--- config.mk ---
export PLATFORM = ihp-sg13g2
export DESIGN_NAME = odd_parity_serial_tx
export DESIGN_NICKNAME = d
export VERILOG_FILES = /design/src/rtl/odd_parity_serial_tx.sv
export SDC_FILE = /design/constraint.sdc
export NUM_CORES = 1
export LEC_CHECK = 0
export BUFFER_PORTS_ARGS = -buffer_cell sg13g2_buf_2
export CAP_MARGIN = 5
export CORE_AREA = 18 18 81 84
export DETAILED_ROUTE_END_ITERATION = 8
export DIE_AREA = 0 0 99 102
export HOLD_SLACK_MARGIN = 0.02
export SYNTH_ARGS = -nofsm -noshare
export SYNTH_HDL_FRONTEND = slang
export SYNTH_SLANG_ARGS = --single-unit
--- constraint.sdc ---
create_clock -name clk -period 2 [get_ports clk]
set_input_delay 0.1 -clock clk [delete_from_list [all_inputs] [get_ports clk]]
set_output_delay 0.1 -clock clk [all_outputs]
set_load 0.005 [all_outputs]
--- src/rtl/odd_parity_serial_tx.sv ---
// Odd-parity serial transmitter: accepts a word over valid/ready and sends
// start(0), data LSB first, odd-parity bit, stop(1), each bit CLKS_PER_BIT cycles.
module odd_parity_serial_tx #(
    parameter int DATA_W       = 4,
    parameter int CLKS_PER_BIT = 4
) (
    input  logic              clk,
    input  logic              rst_n,
    input  logic [DATA_W-1:0] data_in,
    input  logic              data_valid,
    output logic              data_ready,
    output logic              tx_out,
    output logic              parity_out,
    output logic              busy,
    output logic              frame_done
);

    localparam int CNT_W = $clog2(CLKS_PER_BIT) + 1;
    localparam int BIT_W = $clog2(DATA_W) + 1;
    localparam logic [CNT_W-1:0] CNT_LAST = CNT_W'(CLKS_PER_BIT - 1);
    localparam logic [BIT_W-1:0] BIT_LAST = BIT_W'(DATA_W - 1);

    typedef enum logic [2:0] {
        S_IDLE   = 3'd0,
        S_START  = 3'd1,
        S_DATA   = 3'd2,
        S_PARITY = 3'd3,
        S_STOP   = 3'd4
    } state_t;

    function automatic logic odd_parity(input logic [DATA_W-1:0] word);
        return ~^word;
    endfunction

    state_t            state_q, state_d;
    logic [DATA_W-1:0] shreg_q, shreg_d;
    logic [CNT_W-1:0]  cyc_q, cyc_d;
    logic [BIT_W-1:0]  bit_q, bit_d;
    logic              parity_q, parity_d;
    logic              tx_q, tx_d;
    logic              ready_q, ready_d;
    logic              busy_q, busy_d;
    logic              done_q, done_d;
    logic              bit_end_s;

    // Next-state logic; outputs are derived from the next state so they register in step with it
    always_comb begin
        state_d   = state_q;
        shreg_d   = shreg_q;
        cyc_d     = cyc_q;
        bit_d     = bit_q;
        parity_d  = parity_q;
        bit_end_s = (cyc_q == CNT_LAST);

        case (state_q)
            S_IDLE: begin
                if (data_valid && ready_q) begin
                    shreg_d  = data_in;
                    parity_d = odd_parity(data_in);
                    cyc_d    = {CNT_W{1'b0}};
                    bit_d    = {BIT_W{1'b0}};
                    state_d  = S_START;
                end else begin
                    cyc_d = {CNT_W{1'b0}};
                end
            end
            S_START: begin
                if (bit_end_s) begin
                    cyc_d   = {CNT_W{1'b0}};
                    state_d = S_DATA;
                end else begin
                    cyc_d = cyc_q + CNT_W'(1);
                end
            end
            S_DATA: begin
                if (bit_end_s) begin
                    cyc_d   = {CNT_W{1'b0}};
                    shreg_d = shreg_q >> 1;
                    if (bit_q == BIT_LAST) begin
                        bit_d   = {BIT_W{1'b0}};
                        state_d = S_PARITY;
                    end else begin
                        bit_d = bit_q + BIT_W'(1);
                    end
                end else begin
                    cyc_d = cyc_q + CNT_W'(1);
                end
            end
            S_PARITY: begin
                if (bit_end_s) begin
                    cyc_d   = {CNT_W{1'b0}};
                    state_d = S_STOP;
                end else begin
                    cyc_d = cyc_q + CNT_W'(1);
                end
            end
            S_STOP: begin
                if (bit_end_s) begin
                    cyc_d   = {CNT_W{1'b0}};
                    state_d = S_IDLE;
                end else begin
                    cyc_d = cyc_q + CNT_W'(1);
                end
            end
            default: begin
                cyc_d   = {CNT_W{1'b0}};
                bit_d   = {BIT_W{1'b0}};
                state_d = S_IDLE;
            end
        endcase

        case (state_d)
            S_IDLE:   tx_d = 1'b1;
            S_START:  tx_d = 1'b0;
            S_DATA:   tx_d = shreg_d[0];
            S_PARITY: tx_d = parity_d;
            S_STOP:   tx_d = 1'b1;
            default:  tx_d = 1'b1;
        endcase

        ready_d = (state_d == S_IDLE);
        busy_d  = (state_d != S_IDLE);
        done_d  = (state_d == S_STOP) && (cyc_d == CNT_LAST);
    end

    // State and registered outputs with synchronous active-low reset
    always_ff @(posedge clk) begin
        if (!rst_n) begin
            state_q  <= S_IDLE;
            shreg_q  <= {DATA_W{1'b0}};
            cyc_q    <= {CNT_W{1'b0}};
            bit_q    <= {BIT_W{1'b0}};
            parity_q <= 1'b0;
            tx_q     <= 1'b1;
            ready_q  <= 1'b1;
            busy_q   <= 1'b0;
            done_q   <= 1'b0;
        end else begin
            state_q  <= state_d;
            shreg_q  <= shreg_d;
            cyc_q    <= cyc_d;
            bit_q    <= bit_d;
            parity_q <= parity_d;
            tx_q     <= tx_d;
            ready_q  <= ready_d;
            busy_q   <= busy_d;
            done_q   <= done_d;
        end
    end

    assign data_ready = ready_q;
    assign tx_out     = tx_q;
    assign parity_out = parity_q;
    assign busy       = busy_q;
    assign frame_done = done_q;

endmodule

==> results of run 1 <==
-- through the flow --
stage          hold WS [ns]  total power, mW  cells  utilization  instance area [um^2]
2_1_floorplan         0.228            0.554    108            -                  1730
3_3_place_gp          0.259            0.573    119        0.457                  1830
3_5_place_dp          0.263            0.575    119        0.457                  1830
4_1_cts              0.0550            0.703    126        0.471                  1890
5_1_grt              0.0483            0.729    126        0.471                  1890
6_report             0.0623            0.697    126        0.471                  1890
-- cells in the mapped netlist (all sizes together) --
cell type / n / area, um^2
nor3: 4 / 58.1
tiehi: 1 / 7.26
nor2: 12 / 87.1
a21oi: 6 / 54.4
o21ai: 4 / 36.3
and4: 2 / 30.8
or3: 1 / 12.7
xnor2: 5 / 72.6
inv: 5 / 27.2
buf: 1 / 7.26
a221oi: 1 / 14.5
mux2: 2 / 38.1
a22oi: 5 / 54.2
nand3b: 4 / 50.8
nand2: 8 / 58.1
nand2b: 1 / 9.07
nor4: 2 / 21.8
and3: 1 / 12.7
dfrbpq: 18 / 882
nor2b: 3 / 27.2
and2: 5 / 45.4
-- sequential cells by signal, indices dropped and copies added (netlist names) --
signal and count:
bit_q 3, busy 1, cyc_q 3, data_ready 1, frame_done 1, parity_out 1
shreg_q 4, state_q 3, tx_out 1
-- final timing paths --
| path | start | end | slack (ns) |
|---|---|---|---|
| worst max-delay path | cyc_q[0] | tx_out | 0.77 |
| worst min-delay path | rst_n | tx_out | 0.06 |
| worst max register to register | cyc_q[0] | tx_out | 0.77 |
| worst min register to register | bit_q[2] | bit_q[2] | 0.29 |
-- area by class of cell --
class | count | area (um^2) | area share
clock buffers | 5 | 45.4 | 0.0240
clock inverters | 2 | 10.9 | 0.00577
inverters | 5 | 27.2 | 0.0144
multi-input cells | 66 | 684 | 0.362
flip-flops and latches | 18 | 882 | 0.467
tie cells | 18 | 131 | 0.0692
repair buffers | 12 | 107 | 0.0567
-- metal layers --
layer,wire length (um),global-route usage,part of all wire
Metal3,1040,0.0580,0.43
Metal4,59,0,0.024
Metal2,1340,0.101,0.55
Metal5,0,0,0
-- kinds of logic after synthesis --
logic type / count (synthesis)
simple gates: 43
mux: 2
compound gates: 16
other cells: 1
flops: 18
buf+inv: 6
xor+xnor: 5
-- power breakdown --
group          internal, mW  switching [mW]
clock network        0.0526          0.0769
registers             0.503         0.00714
logic                0.0249          0.0325
total                 0.580           0.116
==> reports/metrics.yaml, run 1 <==
timing:
  period_needed_ns: 1.23
  worst_slew_pin_slew_ns: 0.317
  hold_viol_final: 0
  fin_tns_setup_ns: 0
  drv_fanout: 0
  timing.fmax_mhz: 814
  finClkSkew_ns: 0.00481
  slew_headroom: 0.873
  period_share: 0.614
  maxSlewViolCount: 0
  report.final.setup_viol: 0
  postLayoutSetupSlackWorst_ns: 0.771
  rsz0062_at_grt: "false"
global_routing:
  grt_overflow_total: 0
  grt_max_degree: 9
  grt_pass1_vias: 697
  gr-usage-all-layers: 0.0386
  antenna_found_initial: 0
  grt_first_pass_wirelength_mm: 4.09
critical_path:
  path_buf_inv: 0
  critPathMaxStageDelay_ns: 0.25
  worstPathRequired_ns: 2.07
  critPathSlowestCell: "nand3b_1"
  crit_arrival_ns: 1.30
  path_max_fanout: 6
  critical_path_class: "register to register"
  path_depth: 5
  cp-end-kind: "register"
  cp-start-kind: "register"
  ff2ff_path_depth: 5
  path_delay_family: "simple AND/OR/NAND/NOR gates"
  crit_chain: "nand3b_1 > nor2_1 > mux2_2 > and4_1 > o21ai_1"
clocking:
  ctsResizeCount: 0
  path_clk_slew_ns: 0.06
  cts.path.max_buffers: 2
  cts.sinks: 18
  cts_buffers: 5
  clock_latency_ns: 0.19
  cts_setup_buffers: 0
  cts_tree: "done"
  cts-hold-fix-buffers: 0
  cts-root-buf: "buf_2"
  cts.htree.levels: 2
placement:
  port_buffers: 11
  dp_hpwl_mm: 1.93
  gp_congestion: 0.472
  place_ws_ns: 0.823
final_layout:
  num-fill-cells: 249
  antenna_cells: 0
  final_cell_mix: "dfrbpq_1, tiehi, buf_2, nor2_1, nand2_1"
  area_growth_pct: 17.4
  fin_nets: 133
  layout-drive-gt1-share: 0.167
yosys:
  syn_inst: 91
  synth_mux_area_frac: 0.0237
  synth-simple-area-share: 0.257
  synth_compound_area_frac: 0.0992
  synth_xor_area_frac: 0.0452
  synth_area_per_cell_um2: 17.7
  yosys_warnings: 1
  synth-seq-cells: 18
  synth_area_um2: 1610
  synth_comb_area_leader: "simple AND/OR/NAND/NOR gates"
  yosysUniqueCellTypes: 24
  seq_area_frac_synth: 0.549
floorplan:
  ios: 12
  tap_cells: 0
  die_width_um: 99
  core_um2: 4010
  dieArea_um2: 10100
  die_h_um: 102
  placement_rows: 17
  initial_core_util: 0.401
route:
  drtIter0Drc: 90
  drt_pass1_iterations: 4
  drt-wirelength-per-cell_um: 19.3
  drcViolationCount: 0
  drt-total-wl_mm: 2.44
  viasPerCell: 5.50
  via_count: 693
  detail-route-antenna-nets: 0
worst_hold_path:
  whs_path_depth: 2
  hp-class: "input port to register"
pwr:
  ir_worst_vdd_mv: 1.48
  power_density_nw_per_um2: 369
  leakage_nw: 137
status:
  status: "completed"
job:
  cap_violations: 0
Note: power is estimated with default switching activity, not from simulation.
==> inputs of run 2 (changes only) <==
==> constraint.sdc (replaced) <==
create_clock -name clk -period 1.2 [get_ports clk]
set_input_delay 0.06 -clock clk [delete_from_list [all_inputs] [get_ports clk]]
set_output_delay 0.06 -clock clk [all_outputs]
set_load 0.005 [all_outputs]
==> reports/metrics.yaml, run 2 (synthesis results as in run 1) <==
status:
  status: "completed"
floorplan:
  die_width_um: 99  # unchanged
  tap_cells: 0  # unchanged
  core_um2: 4010  # unchanged
  placement_rows: 17  # unchanged
  die_h_um: 102  # unchanged
  dieArea_um2: 10100  # unchanged
  ios: 12  # unchanged
  initial_core_util: 0.401  # unchanged
route:
  via_count: 687  # -0.87%
  drtIter0Drc: 67  # -26%
  drcViolationCount: 0  # unchanged
  drt-total-wl_mm: 2.43  # -0.25%
  detail-route-antenna-nets: 0  # unchanged
  wl_metal2_mm: 1.26  # -5.7%
  drt-wirelength-per-cell_um: 18.4  # -4.8%
  drt_pass1_iterations: 4  # unchanged
  wl_metal3_mm: 1.07  # +3.6%
  dr_wl_metal4_um: 91  # +54%
  viasPerCell: 5.20  # -5.4%
timing:
  postLayoutSetupSlackWorst_ns: 0.149  # -0.622 ns
  timing.fmax_mhz: 952  # +17%
  finClkSkew_ns: 0.00480  # -0.00000866 ns
  rsz0062_at_grt: "false"
  period_share: 0.875  # +0.261
  slew_headroom: 0.919  # +0.0457
  drv_fanout: 0  # unchanged
  report.final.setup_viol: 0  # unchanged
  maxSlewViolCount: 0  # unchanged
  hold_viol_final: 0  # unchanged
  period_needed_ns: 1.05  # -0.178 ns
  fin_tns_setup_ns: 0  # unchanged
  worst_slew_pin_slew_ns: 0.203  # -0.115 ns
clocking:
  cts-root-buf: "buf_2"
  cts_buffers: 5  # unchanged
  cts.htree.levels: 2  # unchanged
  path_clk_slew_ns: 0.05  # about the same
  cts.path.max_buffers: 2  # unchanged
  ctsResizeCount: 0  # unchanged
  cts.sinks: 18  # unchanged
  clock_latency_ns: 0.19  # about the same
  cts_tree: "done"
final_layout:
  fin_nets: 139  # +4.5%
  layout-drive-gt1-share: 0.174  # +0.00758
  final_cell_mix: "dfrbpq_1, tiehi, buf_2, nor2_1, nand2_1"
  area_growth_pct: 20.7
  largest_reg_flops: 4  # unchanged
  largest-register: "shreg_q"
  final_area_um2: 1940  # +2.8%
  antenna_cells: 0  # unchanged
critical_path:
  critPathSlowestCell: "dfrbpq_1"
  critPathMaxStageDelay_ns: 0.23  # -0.02 ns
  path_max_fanout: 6  # unchanged
  crit_chain: "nand3b_1 > buf_4 > nor2_1 > mux2_2 > and4_1 > o21ai_1"
  worstPathRequired_ns: 1.26  # -0.81 ns
  cp-start-kind: "register"
  path_delay_family: "simple AND/OR/NAND/NOR gates"
  path_buf_inv: 1  # +1
  cp-end-kind: "register"
  r2r_slack_ns: 0.15  # -0.62 ns
  crit_arrival_ns: 1.11  # -0.19 ns
  critical_path_class: "register to register"
placement:
  dp_hpwl_mm: 1.85  # -4.0%
  dpl_cell_area_um2: 1860  # +1.6%
  port_buffers: 11  # unchanged
  place_ws_ns: 0.0865  # -0.737 ns
  gp_congestion: 0.472  # about the same
pwr:
  ir_worst_vdd_mv: 3.11  # +110%
  total_power_mw: 1.16  # +67%
  power_density_nw_per_um2: 600  # +63%
  leakage_nw: 132  # -3.7%
worst_hold_path:
  hp-class: "input port to register"
global_routing:
  grt_first_pass_wirelength_mm: 4.03  # -1.4%
  grt_pass1_vias: 677  # -2.9%
  grt_overflow_total: 0  # unchanged
  antenna_found_initial: 0  # unchanged
  grt_max_degree: 9  # unchanged
  gr-usage-all-layers: 0.0382  # -0.000417
job:
  cap_violations: 0  # unchanged
## run 2: changes by cell type in the layout (fill, tap and decap cells not counted), sizes merged
cell / before / now
buf: 17 / 23
## run 2: power breakdown
| group | switching, mW | internal [mW] |
|---|---|---|
| logic | 0.0544 | 0.0450 |
| registers | 0.0108 | 0.837 |
| clock network | 0.129 | 0.0877 |
## run 2: timing repair
action / in CTS / in global routing
hold buffers: 0 / 0
setup endpoints to repair: 0 / 3
setup buffers: 0 / 2
## run 2: path summary, 6_finish.rpt
path	start	to	cells after the start
max	cyc_q[0]	tx_out	6
min	rst_n	tx_out	2
max reg2reg	cyc_q[0]	tx_out	6
min reg2reg	bit_q[2]	bit_q[2]	1
## run 2: final cells by class
cell class              instances  area, um^2
tie cells                      18         131
clock buffers                   5        45.4
inverters                       5        27.2
fillers                       256        2070
multi-input cells              66         684
clock inverters                 2        10.9
flip-flops and latches         18         882
repair buffers                 18         160
## run 2: stage by stage
step / hold WS [ns] / util / std cells
final: 0.0514 / 0.484 / 132
after global placement: 0.255 / 0.464 / 123
after CTS: 0.0429 / 0.478 / 130
after detailed placement: 0.252 / 0.464 / 123
after global routing: 0.0406 / 0.484 / 132
after floorplan: 0.188 / - / 108
## run 2: layer usage
layer	track usage	up-vias	share of wire
Metal3	0.0602	15	0.44
Metal4	0	0	0.037
Metal1	-	391	-
Metal5	0	-	0
Metal2	0.0959	281	0.52
==> inputs of run 3 (changes only) <==
--- a/config.mk
+++ b/config.mk
@@ -11,6 +11,7 @@
 export DETAILED_ROUTE_END_ITERATION = 8
 export DIE_AREA = 0 0 99 102
 export HOLD_SLACK_MARGIN = 0.02
+export PLACE_DENSITY_LB_ADDON = 0.15
 export SYNTH_ARGS = -nofsm -noshare
 export SYNTH_HDL_FRONTEND = slang
 export SYNTH_SLANG_ARGS = --single-unit
==> reports/metrics.yaml, run 3 (synthesis results as in run 1) <==
global_routing:
  antenna_found_initial: 0  # unchanged
  grt_max_degree: 9  # unchanged
  grt_first_pass_wirelength_mm: 4.23  # +4.8%
  grt_pass1_vias: 693  # +2.4%
  grt_overflow_total: 0  # unchanged
  gr-usage-all-layers: 0.0405  # +0.00229
final_layout:
  layout-drive-gt1-share: 0.187  # +0.0123
  area_growth_pct: 23.1
  stdcell_count: 134  # +1.5%
  largest_reg_flops: 4  # unchanged
  fin_util: 0.494  # +0.00996
  largest-register: "shreg_q"
  final_area_um2: 1980  # +2.1%
  antenna_cells: 0  # unchanged
  fin_nets: 141  # +1.4%
  final_cell_mix: "dfrbpq_1, tiehi, buf_2, nor2_1, nand2_1"
timing:
  finClkSkew_ns: 0.00649  # +0.00169 ns
  maxSlewViolCount: 0  # unchanged
  fin_tns_setup_ns: 0  # unchanged
  worst_slew_pin_slew_ns: 0.185  # -0.0177 ns
  timing.fmax_mhz: 915  # -3.9%
  period_needed_ns: 1.09  # +0.0422 ns
  period_share: 0.911  # +0.0352
  hold_ws_ns: 0.0773  # +0.0259 ns
  hold_viol_final: 0  # unchanged
  drv_fanout: 0  # unchanged
  slew_headroom: 0.926  # +0.00706
  report.final.setup_viol: 0  # unchanged
  rsz0062_at_grt: "false"
critical_path:
  critical_path_class: "register to register"
  worstPathRequired_ns: 1.26  # about the same
  cp-start-kind: "register"
  cp-end-kind: "register"
  crit_chain: "buf_1 > nand2b_2 > nor3_2 > or3_1 > and4_1 > o21ai_1"
  path_delay_family: "simple AND/OR/NAND/NOR gates"
  path_buf_inv: 1  # unchanged
  critPathSlowestCell: "dfrbpq_1"
  crit_arrival_ns: 1.16  # +0.05 ns
  path_depth: 6  # unchanged
  critPathMaxStageDelay_ns: 0.20  # -0.03 ns
  ff2ff_path_depth: 6  # unchanged
  path_max_fanout: 6  # unchanged
clocking:
  path_clk_slew_ns: 0.06  # about the same
  cts.htree.levels: 2  # unchanged
  cts.path.max_buffers: 2  # unchanged
  cts.sinks: 18  # unchanged
  clock_latency_ns: 0.19  # about the same
  cts_buffers: 5  # unchanged
  cts-root-buf: "buf_2"
  cts_tree: "done"
route:
  drt-wirelength-per-cell_um: 18.9  # +2.9%
  detail-route-antenna-nets: 0  # unchanged
  via_count: 701  # +2.0%
  drcViolationCount: 0  # unchanged
  viasPerCell: 5.23  # +0.51%
  drt_pass1_iterations: 4  # unchanged
  drt-total-wl_mm: 2.54  # +4.4%
  drtIter0Drc: 69  # +3.0%
worst_hold_path:
  hp-class: "input port to register"
  whs_path_depth: 3  # +1
placement:
  dp_hpwl_mm: 1.91  # +3.4%
  dpl_cell_area_um2: 1860  # unchanged
  port_buffers: 11  # unchanged
  dpl.cell_count: 123  # unchanged
  gp_congestion: 0.481  # +1.9%
status:
  status: "completed"
floorplan:
  die_h_um: 102  # unchanged
  placement_rows: 17  # unchanged
  core_um2: 4010  # unchanged
  ios: 12  # unchanged
  initial_core_util: 0.401  # unchanged
  dieArea_um2: 10100  # unchanged
  die_width_um: 99  # unchanged
  tap_cells: 0  # unchanged
pwr:
  leakage_nw: 129  # -1.9%
  ir_worst_vdd_mv: 2.88  # -7.3%
  power_density_nw_per_um2: 591  # -1.5%
job:
  cap_violations: 0  # unchanged
## run 3: through the flow
stage	power (mW)	setup slack, ns
finish	1.17	0.107
global route	1.23	0.00121
CTS	1.18	0.0262
detailed placement	0.959	0.0547
global placement	0.957	0.0828
floorplan	0.923	0.161
## run 3: path summary, 6_finish.rpt
| kind | slack (ns) | end | start |
|---|---|---|---|
| hold / removal | 0.08 | shreg_q[3] | data_in[3] |
| setup / recovery | 0.11 | tx_out | state_q[2] |
| setup reg to reg | 0.11 | tx_out | state_q[2] |
| hold reg to reg | 0.28 | bit_q[2] | bit_q[2] |
## run 3: routing by layer
| metal | wire length [um] | share of wire | vias up | track usage |
|---|---|---|---|---|
| Metal5 | 0 | 0 | - | 0 |
| Metal4 | 65 | 0.026 | 0 | 0 |
| Metal3 | 1120 | 0.44 | 14 | 0.0658 |
| Metal2 | 1350 | 0.53 | 291 | 0.0992 |
| Metal1 | - | - | 396 | - |
## run 3: area by class of cell
class / instances / area, um^2
clock buffer: 5 / 45.4
clock inverter: 2 / 10.9
fill: 254 / 2030
inverter: 5 / 27.2
multi-input combinational: 66 / 700
sequential: 18 / 882
tie: 18 / 131
timing repair buffer: 20 / 183
## run 3: where the power goes
part / total [mW] / internal [mW] / switching (mW)
Sequential: 0.848 / 0.837 / 0.0105
Clock: 0.218 / 0.0878 / 0.130
Combinational: 0.105 / 0.0478 / 0.0567
Total: 1.17 / 0.973 / 0.197
## run 3: worst reg2reg max path: stages (launching register included)
cell      delay (ns)
dfrbpq_1        0.20
buf_1           0.13
nand2b_2        0.15
nor3_2          0.14
or3_1           0.14
and4_1          0.16
o21ai_1         0.07
## run 3: what timing repair did
| action | 4_1_cts | 5_1_grt |
|---|---|---|
| hold endpoints to repair | 1 | 0 |
| endpoints found under the setup margin | 0 | 7 |
| resized for setup | 0 | 2 |
| setup buffers | 0 | 3 |
| hold buffers | 1 | 0 |
